**src/rtl/can_sec_pkg.sv**
```systemverilog
// -----------------------------------------------------------------------------
// can_sec_pkg
// Shared constants and types for the CAN XL CANsec datapath.
//   AES_BLK_W : AES block width in bits
//   MAX_BLKS  : maximum number of 128-bit payload blocks per frame
//   ICV_W_DEF : default ICV width (MSBs of the final ciphertext)
//   CNT_W     : width of the block-count field
//   state_e   : ICV generator FSM states
// -----------------------------------------------------------------------------
package can_sec_pkg;

  localparam int AES_BLK_W = 128;
  localparam int MAX_BLKS  = 16;
  localparam int ICV_W_DEF = 64;
  localparam int CNT_W     = 5;

  typedef enum logic [1:0] {
    IDLE     = 2'd0,
    WAIT_BLK = 2'd1,
    ENC      = 2'd2,
    HOLD     = 2'd3
  } state_e;

endpackage

```
**src/rtl/tx_icv_gen.sv**
```systemverilog
// -----------------------------------------------------------------------------
// tx_icv_gen
// Transmit-side CBC-MAC ICV generator. Each payload block is XORed with the
// previous ciphertext (zero for the first block) and handed to an external
// AES-128 engine; the MSBs of the final ciphertext become the ICV.
//
// Ports
//   clk, g_rst        : clock, asynchronous active-high reset
//   tx_start          : one-cycle start pulse (sampled only in IDLE)
//   blk_count         : blocks in this frame, legal 1..MAX_BLKS
//   key               : AES key, latched on an accepted tx_start
//   blk_data/valid    : payload block input
//   blk_ready         : high in WAIT_BLK
//   aes_start         : one-cycle request to the AES engine
//   aes_key, aes_din  : latched key and registered block^chain
//   aes_dout/aes_done : ciphertext and its one-cycle completion strobe
//   tx_abort          : cancels any computation in progress
//   icv, icv_valid    : result, valid held until icv_ack
//   icv_ack           : result consumed
//   busy              : state != IDLE
//   err               : one-cycle pulse on an illegal blk_count
//   dbg_state         : current FSM state, for observation
//
// Handshake: a block transfers on a rising clk edge where blk_valid and
// blk_ready are both high. blk_valid may be raised at any time; blk_ready
// does not depend on blk_valid. A block offered outside WAIT_BLK is left
// untouched and is taken once WAIT_BLK is reached, if still offered.
// -----------------------------------------------------------------------------
module tx_icv_gen
  import can_sec_pkg::*;
#(
  parameter int ICV_W    = ICV_W_DEF,
  parameter int MAX_BLKS = can_sec_pkg::MAX_BLKS
) (
  input  logic                 clk,
  input  logic                 g_rst,
  input  logic                 tx_start,
  input  logic [CNT_W-1:0]     blk_count,
  input  logic [AES_BLK_W-1:0] key,
  input  logic [AES_BLK_W-1:0] blk_data,
  input  logic                 blk_valid,
  output logic                 blk_ready,
  output logic                 aes_start,
  output logic [AES_BLK_W-1:0] aes_key,
  output logic [AES_BLK_W-1:0] aes_din,
  input  logic [AES_BLK_W-1:0] aes_dout,
  input  logic                 aes_done,
  input  logic                 tx_abort,
  output logic [ICV_W-1:0]     icv,
  output logic                 icv_valid,
  input  logic                 icv_ack,
  output logic                 busy,
  output logic                 err,
  output logic [1:0]           dbg_state
);

  localparam logic [1:0] ST_IDLE     = IDLE;
  localparam logic [1:0] ST_WAIT_BLK = WAIT_BLK;
  localparam logic [1:0] ST_ENC      = ENC;
  localparam logic [1:0] ST_HOLD     = HOLD;

  logic [1:0]           r_state;
  logic [AES_BLK_W-1:0] r_chain;
  logic [CNT_W-1:0]     r_remaining;
  logic [AES_BLK_W-1:0] r_key;
  logic [AES_BLK_W-1:0] r_din;
  logic                 r_aes_start;
  logic [ICV_W-1:0]     r_icv;
  logic                 r_icv_valid;
  logic                 r_err;

  logic w_blk_ready;
  logic w_accept;
  logic w_cnt_ok;
  logic w_abort;

  assign w_blk_ready = (r_state == ST_WAIT_BLK);
  assign w_accept    = blk_valid & w_blk_ready;
  assign w_cnt_ok    = (blk_count != '0) && (int'(blk_count) <= MAX_BLKS);
  // Abort only has an effect once a computation is in flight.
  assign w_abort     = tx_abort && (r_state != ST_IDLE);

  always_ff @(posedge clk or posedge g_rst) begin
    if (g_rst) begin
      r_state     <= ST_IDLE;
      r_chain     <= '0;
      r_remaining <= '0;
      r_key       <= '0;
      r_din       <= '0;
      r_aes_start <= 1'b0;
      r_icv       <= '0;
      r_icv_valid <= 1'b0;
      r_err       <= 1'b0;
    end else begin
      // Both strobes are single-cycle by construction.
      r_aes_start <= 1'b0;
      r_err       <= 1'b0;

      if (w_abort) begin
        // Dropping to IDLE also makes any late aes_done harmless.
        r_state     <= ST_IDLE;
        r_icv_valid <= 1'b0;
        r_chain     <= '0;
        r_remaining <= '0;
      end else begin
        case (r_state)
          ST_IDLE: begin
            if (tx_start && !tx_abort) begin
              if (w_cnt_ok) begin
                r_chain     <= '0;
                r_remaining <= blk_count;
                r_key       <= key;
                r_state     <= ST_WAIT_BLK;
              end else begin
                r_err <= 1'b1;
              end
            end
          end

          ST_WAIT_BLK: begin
            if (w_accept) begin
              r_din       <= blk_data ^ r_chain;
              r_aes_start <= 1'b1;
              r_state     <= ST_ENC;
            end
          end

          ST_ENC: begin
            if (aes_done) begin
              r_chain     <= aes_dout;
              r_remaining <= r_remaining - 1'b1;
              if (r_remaining == 5'd1) begin
                r_icv       <= aes_dout[AES_BLK_W-1 -: ICV_W];
                r_icv_valid <= 1'b1;
                r_state     <= ST_HOLD;
              end else begin
                r_state <= ST_WAIT_BLK;
              end
            end
          end

          ST_HOLD: begin
            // icv itself is left untouched so the last result stays readable.
            if (icv_ack) begin
              r_icv_valid <= 1'b0;
              r_state     <= ST_IDLE;
            end
          end

          default: r_state <= ST_IDLE;
        endcase
      end
    end
  end

  assign blk_ready = w_blk_ready;
  assign aes_start = r_aes_start;
  assign aes_key   = r_key;
  assign aes_din   = r_din;
  assign icv       = r_icv;
  assign icv_valid = r_icv_valid;
  assign busy      = (r_state != ST_IDLE);
  assign err       = r_err;
  assign dbg_state = r_state;

endmodule

```
**config.mk**
```make
export PLATFORM = asap7
export DESIGN_NAME = tx_icv_gen
export DESIGN_NICKNAME = d
export VERILOG_FILES = /design/src/rtl/can_sec_pkg.sv /design/src/rtl/tx_icv_gen.sv
export SDC_FILE = /design/constraint.sdc
export NUM_CORES = 1
export LEC_CHECK = 0
export ABC_CLOCK_PERIOD_IN_PS = 1740
export BUFFER_PORTS_ARGS = -buffer_cell BUFx2_ASAP7_75t_R
export CORE_ASPECT_RATIO = 1.75
export CORE_MARGIN = 2.5
export CORE_UTILIZATION = 30
export CORNER = TC
export DETAILED_ROUTE_END_ITERATION = 8
export GPL_TIMING_DRIVEN = 0
export HOLD_SLACK_MARGIN = 3.0
export PLACE_DENSITY = 0.54
export SLEW_MARGIN = 10
export SYNTH_ARGS = -nofsm -noshare
export SYNTH_HDL_FRONTEND = slang
export SYNTH_SLANG_ARGS = --single-unit
```
**constraint.sdc**
```tcl
# times in ps, capacitances in fF
create_clock -name clk -period 1740 [get_ports clk]
set_input_delay 261 -clock clk [delete_from_list [all_inputs] [get_ports clk]]
set_output_delay 261 -clock clk [all_outputs]
set_load 1 [all_outputs]
```
# Yosys cells after proc, flatten, opt, wreduce, memory -nomap -nowiden
# Cells that the tools add are included.
word_totals:
  inputBits: 396
  wordCells: 69
  out_inout_bits: 327
  ff_bits: 458
classes:
  eq_ne: 10
  n_lt_le_gt_ge: 1
  mux: 30
  bitwise: 3
  reduce_logical: 15
  add_sub_neg: 1
ops:
  columns: ["cell", "n"]
  rows:
  - ["2-to-1 mux 128 bit", 4]
  - ["case mux 128 bit (2 select lines)", 1]
  - ["XOR 128 bit", 1]
  - ["2-to-1 mux 5 bit", 4]
  - ["AND reduction 4 bit", 4]
  - ["inequality test 3 bit (second input constant)", 5]
  - ["2-to-1 mux 2 bit", 7]
  - ["2-to-1 mux 1 bit", 11]
  - ["case mux 5 bit (2 select lines)", 1]
  - ["case mux 2 bit (4 select lines)", 1]
  - ["nonzero test 3 bit", 2]
  - ["equality test 5 x 1 -> 1 bit (second input constant)", 1]
  - ["less-or-equal comparator 5 bit (second input constant)", 1]
  - ["AND reduction 5 bit", 1]
  - ["nonzero test 5 bit", 1]
  - ["subtractor 5 x 1 -> 5 bit (second input constant)", 1]
  - ["equality test 2 bit (second input constant)", 2]
  - ["logical AND 1 bit", 3]
  - ["inequality test 3 x 1 -> 1 bit (second input constant)", 1]
  - ["AND reduction 3 bit", 1]
  - ["equality test 2 x 1 -> 1 bit (second input constant)", 1]
  - ["zero test 2 bit", 1]
  - ["case mux 1 bit (2 select lines)", 1]
  - ["nonzero test 2 bit", 1]
  - ["other kinds (3)", 3]

# Longest topological paths before layout
# Gate-level depths: netlist of the first run.
logic_depth:
  depth_word: 6
  mapped_depth: 7
  ltp_nobuf: 4

# Worst setup path before layout of the first run
# OpenSTA, ideal clock, no wires.
synth_timing:
  kind: "input port to flip-flop"
  from: "input tx_abort"
  to: "register r_key[0], in the netlist aes_key[0]"
  path_slack_ps: 1267.2
  required_time_ps: 1721.2
  setup_time_ps: 18.8
  n_path_buf: 3
  t_arrival_ps: 454.0
  cell_stages: 7
  path_cell_list: "BUFx3 -> INVx1 -> AND4x1 -> AND2x2 -> BUFx2 -> BUFx3 -> OA21x2"
synth_via:
  elab_chain_len: 3
  elab_cells_between_ends: 5
  cone_classes: "1 x bitwise; 4 x reduce/logical"
synth_rtl:
  columns: ["element", "line", "text"]
  rows:
  - ["start, declared", "tx_icv_gen.sv:48", "input logic tx_abort,"]
  - ["zero test 1 bit or logical AND 1 bit (tied branches)", "tx_icv_gen.sv:108, tx_icv_gen.sv:81", null]
  - ["logical AND 1 bit or NOT 1 bit (tied branches)", null, null]
  - ["AND reduction 4 bit (no source line) (*)", null, null]
  - ["end signal, assigned", "tx_icv_gen.sv:112", "r_key <= key;"]
  - ["end, declared", "tx_icv_gen.sv:65", "logic [AES_BLK_W-1:0] r_key;"]
# Mark *: on every way between the ends. The rest lies on a longest branch, timed or not.
# A chain may end at the register's enable or synchronous reset.

# Worst setup path after layout of the first run
layout_timing:
  from: "register r_state[1], in the netlist dbg_state[1]"
  to: "output dbg_state[1]"
layout_lines:
  columns: ["element", "line", "text"]
  rows:
  - ["start, declared", "tx_icv_gen.sv:62", "logic [1:0] r_state;"]
  - ["start signal, assigned", "tx_icv_gen.sv:85", "r_state <= ST_IDLE;"]
  - ["start signal, assigned", "tx_icv_gen.sv:101", "r_state <= ST_IDLE;"]
  - ["start signal, assigned", "tx_icv_gen.sv:113", "r_state <= ST_WAIT_BLK;"]
  - ["end, declared", "tx_icv_gen.sv:54", "output logic [1:0] dbg_state"]
# No word-level cell between the ends.

==> results of run 1 <==
cell usage after synthesis, drive strengths merged:
library cell	n	area share, %
AND3	5	0.13
OA31	1	0.066
AO21	334	9.2
AO211	1	0.070
OR4	2	0.062
OA222	1	0.053
DFFASRHQN	458	52
BUF	166	4.1
OAI22	1	0.044
XOR2	129	6.2
AND2	134	3.5
OA21	194	6.0
AND5	1	0.035
NAND2	8	0.25
AND4	5	0.15
INV	465	6.1
NOR2	129	3.4
OAI21	2	0.070
OA211	130	4.6
AO32	1	0.035
XNOR2	1	0.048
TIEHI	1	0.013
AO33	3	0.13
OR3	130	3.4
AO221	1	0.044
worst paths after layout:
kind,startpoint,endpoint,cells past startpoint
setup / recovery,dbg_state[1],dbg_state[1],3
hold / removal,icv_valid,icv_valid,1
setup reg to reg,dbg_state[1],r_chain[48],6
hold reg to reg,icv_valid,icv_valid,1
max in group asynchronous,g_rst,r_chain[55],5
min in group asynchronous,g_rst,icv[45],2
metal layers:
metal / global-route usage (%) / share of wire, %
M2: 18.83 / 35
M3: 17.71 / 44
M4: 6.433 / 16
M7: 0 / 0
M6: 0 / 0
M5: 2.741 / 5.1
area by class of cell:
cell class              count  area, sq um  area share, %
inverters                 465        20.38          4.724
multi-input cells        1213        124.4          28.83
flip-flops and latches    458        173.6          40.24
tie cells                 458        20.03          4.643
clock inverters             7       0.9623         0.2230
plain buffers             166        13.50          3.129
clock buffers              37        12.19          2.825
repair buffers            731        56.93          13.20
well taps                 324        9.448          2.190
stage by stage:
step / total power, W / instance area [sq um] / setup WS (ps) / instances / hold slack [ps]
final: 0.001235 / 431.5 / 1195 / 3859 / 57.06
after global placement: 0.0009805 / 413.9 / -281.3 / 3805 / 56.76
after detailed placement: 0.0009770 / 418.3 / 1182 / 3815 / 57.49
after floorplan: 0.0007763 / 351.9 / 201.4 / 2760 / 55.06
after global routing: 0.001285 / 431.5 / 1184 / 3859 / 58.50
after CTS: 0.001251 / 431.5 / 1188 / 3859 / 57.37
report_power, final:
part | internal (W) | switching, W | total [W] | leakage, nW
registers | 0.000419 | 0.0000358 | 0.000455 | 74.9
clock network | 0.000158 | 0.000115 | 0.000272 | 20.3
logic | 0.000254 | 0.000253 | 0.000507 | 231
total | 0.000831 | 0.000403 | 0.00123 | 327
state kept, by name, indices dropped and copies added (netlist names):
signal	count
aes_key	128
dbg_state	2
r_remaining	5
icv	64
err	1
r_chain	128
icv_valid	1
aes_din	128
aes_start	1
cell families (layout without fill, tap and decap cells):
family / after synthesis / count (layout) / synth area share (%)
xor gates and xnor gates: 130 / 130 / 6.282
and+or+nand+nor: 414 / 414 / 10.99
AOI/OAI and AO/OA: 669 / 669 / 20.20
DFF: 458 / 458 / 52.31
buffers and inverters: 631 / 1406 / 10.20
other: 1 / 458 / 0.01318
critical path: cells and delay by family, from the launching register on:
family                 cells  cell delay [ps]
buffers and inverters      3              105
flip-flops                 1               88
==> run summary, run 1 <==
Status: finished clean
Drt total wl: 11900 microns
Sequential fraction of the synthesis area: 52.31%
# Max-Cap Violations: 0
Most used cell, CP: BUFx2
Setup TNS: 0 ps
Clock skew: 9.955 ps
Worst Setup Start Kind: flip-flop
CP required: 1479 ps
Slowest-stage cell, CP: DFFASRHQNx1
P_leak: 326.6 nW
Setup bufs post-CTS: 0
Root Driver: BUFx16f
IO Count: 723
Routed Antenna Nets: 0
Mapped Area: 331.9 sq um
Slew headroom: 67.48%
Wire per inst: 3.084 microns
# port buffers: 721
Finished Core Util: 39.37%
Antenna cells: 0
Placer congestion estimate: 0.5628
M4 WL: 1884 microns
Netlist cell types: 31
Minimum clock period: 544.8 ps
Ratio of cells with drive above 1 in the final layout: 45.80%
H-tree lvl count: 1
DRC: 0
Worst VDD drop: 1056 uV
WL M2: 4197 microns
CP Class: flip-flop to primary output
DRT Pass-1 Iters: 4
Fillers: 5624
CTS tree: done
DR WL M3: 5207 microns
Most common cell after layout, fill and taps aside: BUFx2
Post-synthesis cell count: 2303
Via/cell ratio: 6.527
Core Rows: 162
Hold buffer count at cts: 0
Clk buf depth: 3
Yosys warns: 1
Total Nets Final: 3914
# setup viols final: 0
Gr usage total: 9.269%
Post-CTS sizing: 0
Syn avg cell area: 0.1441 sq um
Pin count of the biggest net entering global routing: 51
Hpwl dp: 9715 microns
Max-slew violation count: 0
Critical path arrival: 284 ps
Sink Count: 458
Core Footprint: 1096 sq um
Fin. Hold Viols: 0
GRT Residual Overflow: 0
Fmax: 1836 MHz
RSZ-0062 raised after global routing: no
FF-to-FF setup slack: 1377 ps
First-pass GRT wire length: 16250 microns
Die area: 1477 sq um
Vias in the first global route: 22910
Starting Density: 30.28%
Critical Path Fanout Max: 10
DR vias: 25187
Die Y: 49.00 microns
Hold Crit Class: flip-flop to flip-flop
Worst-margin pin slew: 104.1 ps
Area Growth Syn to Fin: 30.00%
Yosys reg bits: 458
Die W: 30.14 microns
Cell breakdown of the critical path: INVx1 -> BUFx2 -> BUFx2
Most frequent cells in the layout: BUFx2 (843), INVx1 (464), DFFASRHQNx1 (458), TIEHIx1 (458), AO21x1 (254)
Fin crit share: 31.31%
Iter 0 DRT Violations: 508
Slowest cell delay on critical path: 88 ps
Clk slew on worst S/H paths: 19 ps
Power per cell area: 2861 nW/um^2
Endpoint class of the critical path: primary output
Number of CTS-inserted buffers: 25
Clk Latency, worst-skew pair: 90 ps
No activity file was read; power rests on OpenSTA's default activity.
==> run 2: changes to the inputs <==
- ABC_CLOCK_PERIOD_IN_PS: 1740 -> 443
- PLACE_DENSITY: 0.54 -> 0.56
- clock period: 1740 -> 443 ps (I/O delays scaled with it)
==> run 2 against run 1 <==
Compared with the run above:
- final area rose by 1.0%
- total power increased to 3.9 times the previous value
- global-route usage about the same
- largest cell class unchanged
==> run summary, run 2 (synthesis results as in run 1) <==
Die Y: 49.00 microns (unchanged)
Clock skew: 8.212 ps (-1.743 ps)
H-tree lvl count: 1 (unchanged)
Placer congestion estimate: 0.5768 (+2.5%)
Fin crit share: 80.97%
Reg2reg start: dbg_state[1]
DRT Pass-1 Iters: 4 (unchanged)
Routed Antenna Nets: 0 (unchanged)
Wire per inst: 3.043 microns (-1.4%)
Core Footprint: 1096 sq um (unchanged)
Drt total wl: 11940 microns (+0.33%)
FF-to-FF setup slack: 84 ps (-1293 ps)
Endpoint class of the critical path: flip-flop
Via/cell ratio: 6.558 (+0.48%)
Worst slack, placed: 82.31 ps (-1100 ps)
Worst VDD drop: 3891 uV (+270%)
P_leak: 330.1 nW (+1.0%)
Sink Count: 458 (unchanged)
Hold path startpoint: aes_dout[9]
Most common cell after layout, fill and taps aside: BUFx2
Fin. Hold Viols: 0 (unchanged)
Die area: 1477 sq um (unchanged)
GRT Residual Overflow: 0 (unchanged)
CP Class: flip-flop to flip-flop
Core Rows: 162 (unchanged)
# port buffers: 721 (unchanged)
First-pass GRT wire length: 16330 microns (+0.49%)
Gr usage total: 9.277% (about the same)
CTS tree: done
DR vias: 25741 (+2.2%)
Worst Setup Start Kind: flip-flop
Total Nets Final: 3979 (+1.7%)
Iter 0 DRT Violations: 532 (+4.7%)
Starting Density: 30.28% (unchanged)
# setup viols final: 0 (unchanged)
RSZ-0062 raised after global routing: no
Vias in the first global route: 23200 (+1.3%)
Ratio of cells with drive above 1 in the final layout: 46.79% (+0.99 points)
# Max-Cap Violations: 0 (unchanged)
Pin count of the biggest net entering global routing: 107 (+110%)
DRC: 0 (unchanged)
Fmax: 2788 MHz
Critical path arrival: 425 ps (+141 ps)
Worst-margin pin slew: 297.7 ps (+193.7 ps)
DP Area: 415.8 sq um (-0.60%)
CP Launch Point: dbg_state[1]
Power per cell area: 11160 nW/um^2 (+290%)
Number of CTS-inserted buffers: 25 (unchanged)
Minimum clock period: 358.7 ps
Setup ws final: 84.30 ps (-1111 ps)
Clk slew on worst S/H paths: 26 ps (+7 ps)
Max-slew violation count: 0 (unchanged)
IO Count: 723 (unchanged)
Root Driver: BUFx16f
Die W: 30.14 microns (unchanged)
Most frequent cells in the layout: BUFx2 (908), INVx1 (464), DFFASRHQNx1 (458), TIEHIx1 (458), AO21x1 (254)
Status: finished clean
Antenna cells: 0 (unchanged)
Slew headroom: 6.955% (-61 points)
Area Growth Syn to Fin: 31.32%
Post-CTS sizing: 0 (unchanged)
Fin area: 435.8 sq um (+1.0%)
Hold Crit Class: input pin to flip-flop
Clk buf depth: 3 (unchanged)
Fillers: 5622 (-0.036%)
Critical Path Fanout Max: 10 (unchanged)
Hpwl dp: 9634 microns (-0.83%)
CP required: 509 ps (-970 ps)
Clk Latency, worst-skew pair: 92 ps (+2 ps)
[run 2: changes by cell type in the layout (fill, tap and decap cells not counted), sizes merged]
cell,before,now
BUF,934,996
CKINVDC,1,2
INV,471,474
[run 2: critical path, stage by stage, from the launching register on]
cell and delay, ps:
DFFASRHQNx1 88, INVx1 33, AND3x1 57, BUFx2 59, BUFx2 46, AND2x2 29, AO21x2 21
[run 2: per-layer routing]
metal	global-route usage [%]	wire, microns	vias up	part of all wire [%]
M2	19.19	4198	14336	35
M7	0	0	-	0
M1	-	-	9365	-
M3	17.52	5211	1710	44
M5	2.867	629	8	5.3
M4	6.226	1902	314	16
M6	0	0	8	0
[run 2: area by class of cell]
cell class	count	area (sq um)	area share (%)
Clock inverter	11	1.575	0.3613
Inverter	465	20.51	4.707
Tap cell	324	9.448	2.168
Multi-Input combinational cell	1213	124.4	28.54
Buffer	166	13.50	3.098
Tie cell	458	20.03	4.597
Sequential cell	458	173.6	39.84
Timing Repair Buffer	796	60.94	13.98
Clock buffer	34	11.81	2.710
[run 2: final timing paths]
kind                                     to  cells after the start
worst max-delay path            r_chain[69]                      6
worst min-delay path             r_chain[9]                      3
max in group asynchronous           icv[58]                      6
worst max register to register  r_chain[69]                      6
min in group asynchronous       aes_key[33]                      4
worst min register to register    icv_valid                      1
[run 2: through the flow]
step	instances	hold WS [ps]	util, %	setup TNS, ps	power, W
detailed placement	3809	57.72	37.94	0	0.003825
floorplan	2760	55.06	-	0	0.003031
global route	3925	3.633	39.77	0	0.005059
CTS	3920	3.119	39.60	0	0.004912
global placement	3805	57.34	37.77	-37134	0.003822
finish	3925	8.746	39.77	0	0.004865
[run 2: power breakdown]
part | total [W] | internal [W] | leakage, nW | switching (W)
registers | 0.00179 | 0.00165 | 74.9 | 0.000140
clock network | 0.00108 | 0.000609 | 20.4 | 0.000469
logic | 0.00200 | 0.00100 | 235 | 0.000996
total | 0.00486 | 0.00326 | 330 | 0.00161
[run 2: timing repair]
action,in CTS,in global routing
endpoints found under the hold margin,128,1
hold buffers,66,1
setup buffers,0,0
==> run 3: changes to the inputs <==
- ABC_CLOCK_PERIOD_IN_PS: 443 -> 318
- clock period: 443 -> 318 ps (I/O delays scaled with it)
==> run 3 against run 2 <==
Compared with the run above:
- the run now ends with negative setup slack unresolved
- worst hold slack improved by 2.3 ps
- global-route usage increased by 0.28 points
- sequential cell count unchanged
- non-clock buffer count increased by 431
- die area unchanged
- sequential power increased by 39%
- critical path type is now input pin to async pin
- first-iteration DRC count increased by 8.1%
- critical path depth increased by 1
- via count increased by 7.9%
- cell count increased by 11%
==> run summary, run 3 (synthesis results as in run 1) <==
Status: finished, violations left
Failing checks: negative setup slack
RSZ-0062 raised after global routing: yes
Clk slew on worst S/H paths: 22 ps (-4 ps)
# Max-Cap Violations: 0 (unchanged)
CP required: 429 ps (-80 ps)
# setup viols final: 20 (+20)
Core Rows: 162 (unchanged)
Root Driver: BUFx16f
Drt total wl: 12220 microns (+2.3%)
Number of CTS-inserted buffers: 25 (unchanged)
Critical path arrival: 436 ps (+11 ps)
CTS tree: done
# port buffers: 721 (unchanged)
Critical Path Fanout Max: 97 (+87)
FF-to-FF setup slack: 0.5 ps (-84 ps)
DRT Pass-1 Iters: 4 (unchanged)
Clock skew: 11.48 ps (+3.270 ps)
Slowest-stage cell, CP: BUFx24
Starting Density: 30.28% (unchanged)
Max-slew violation count: 0 (unchanged)
Worst-margin pin slew: 310.3 ps (+12.58 ps)
P_leak: 365.5 nW (+11%)
Sink Count: 458 (unchanged)
Routed Antenna Nets: 0 (unchanged)
Slowest cell delay on critical path: 54 ps (-34 ps)
Vias in the first global route: 25680 (+11%)
Wire per inst: 2.804 microns (-7.8%)
Path depth of the worst reg2reg path: 8 (+2)
Worst slack, placed: -39.91 ps (-122.2 ps)
Hold Crit Class: input pin to async pin
GRT Residual Overflow: 0 (unchanged)
Total Nets Final: 4410 (+11%)
Pin count of the biggest net entering global routing: 110 (+2.8%)
Non-filler cells in the finished layout: 4357 (+11%)
Placer congestion estimate: 0.5709 (-1.0%)
Power per cell area: 14810 nW/um^2 (+33%)
Clk buf depth: 3 (unchanged)
Post-Place Cells: 3809 (unchanged)
Min Hold Slack: 11.01 ps (+2.267 ps)
Clk Latency, worst-skew pair: 89 ps (-3 ps)
H-tree lvl count: 1 (unchanged)
Hpwl dp: 9652 microns (+0.19%)
DRC: 0 (unchanged)
Reg2reg end: r_chain[38]
DR vias: 27766 (+7.9%)
Fin crit share: 102.3%
Fin. Hold Viols: 0 (unchanged)
Iter 0 DRT Violations: 575 (+8.1%)
Area Growth Syn to Fin: 41.37%
Setup ws final: -7.472 ps (-91.77 ps)
Worst VDD drop: 6625 uV (+70%)
Ratio of cells with drive above 1 in the final layout: 52.52% (+5.7 points)
Most frequent cells in the layout: BUFx2 (1301), INVx1 (464), DFFASRHQNx1 (458), TIEHIx1 (458), AO21x1 (254)
Finished Core Util: 42.81% (+3.0 points)
Worst Setup Start Kind: input pin
Die W: 30.14 microns (unchanged)
Cell breakdown of the critical path: BUFx2 -> BUFx2 -> BUFx2 -> CKINVDCx14 -> BUFx24 -> BUFx24 -> BUFx24
Most common cell after layout, fill and taps aside: BUFx2
Fmax: 3072 MHz
Die area: 1477 sq um (unchanged)
Antenna cells: 0 (unchanged)
Via/cell ratio: 6.373 (-2.8%)
IO Count: 723 (unchanged)
Core Footprint: 1096 sq um (unchanged)
Tot Pwr: 0.006947 W (+43%)
Gr usage total: 9.560% (+0.28 points)
Reg2reg start: dbg_state[0]
CP Class: input pin to async pin
Slew headroom: 3.024% (-3.9 points)
Minimum clock period: 325.5 ps
Endpoint class of the critical path: async pin
First-pass GRT wire length: 17090 microns (+4.7%)
Die Y: 49.00 microns (unchanged)
-- run 3: cell count changes in the layout (fill, tap and decap cells not counted), sizes merged --
cell and delta:
BUF +429, INV +3
-- run 3: per-layer routing --
| layer | track usage, % | wire, microns |
|---|---|---|
| M2 | 20.07 | 4347 |
| M3 | 19.00 | 5562 |
| M4 | 5.481 | 1797 |
| M5 | 2.317 | 510 |
| M6 | 0 | 0 |
| M7 | 0 | 0 |
-- run 3: critical path: cells and delay by family --
family / cells / cell delay, ps
buffers and inverters: 7 / 227
-- run 3: metrics by stage --
stage,TNS [ps],cell area (sq um)
final,-75.49,469.2
after global routing,-165.0,469.2
after CTS,-65.84,466.6
after detailed placement,-6201,416.0
after global placement,-55535,413.9
after floorplan,0,351.9
-- run 3: worst max-delay path by stage --
stage | depth (start not counted) | slack (ps) | from | endpoint
2_1_floorplan | 1 | 26 | g_rst | aes_din[0]
3_3_place_gp | 2 | -186 | g_rst | icv[30]
3_5_place_dp | 6 | -40 | dbg_state[1] | r_chain[104]
4_1_cts | 8 | -6 | dbg_state[0] | r_chain[104]
5_1_grt | 8 | -6 | dbg_state[1] | r_chain[71]
6_report | 7 | -7 | g_rst | r_chain[74]
-- run 3: area by class of cell --
class                   count  area (sq um)
plain buffers             166         15.44
flip-flops and latches    458         173.6
multi-input cells        1213         124.4
tie cells                 458         20.03
fillers                  5607         626.8
well taps                 324         9.448
inverters                 465         20.70
clock inverters            14         1.575
repair buffers           1227         91.94
clock buffers              32         12.01
-- run 3: where the power goes --
| part | internal (W) | switching (W) | total (W) |
|---|---|---|---|
| combinational | 0.00150 | 0.00143 | 0.00293 |
| sequential | 0.00229 | 0.000192 | 0.00249 |
| clock | 0.000873 | 0.000654 | 0.00153 |
-- run 3: timing repair --
item / 4_1_cts / 5_1_grt
setup buffers: 5 / 4
resized for setup: 32 / 34
hold buffers: 491 / 0
pin swaps: 2 / 2
setup endpoints to repair: 379 / 189
gates cloned: 0 / 0
endpoints found under the hold margin: 524 / 0
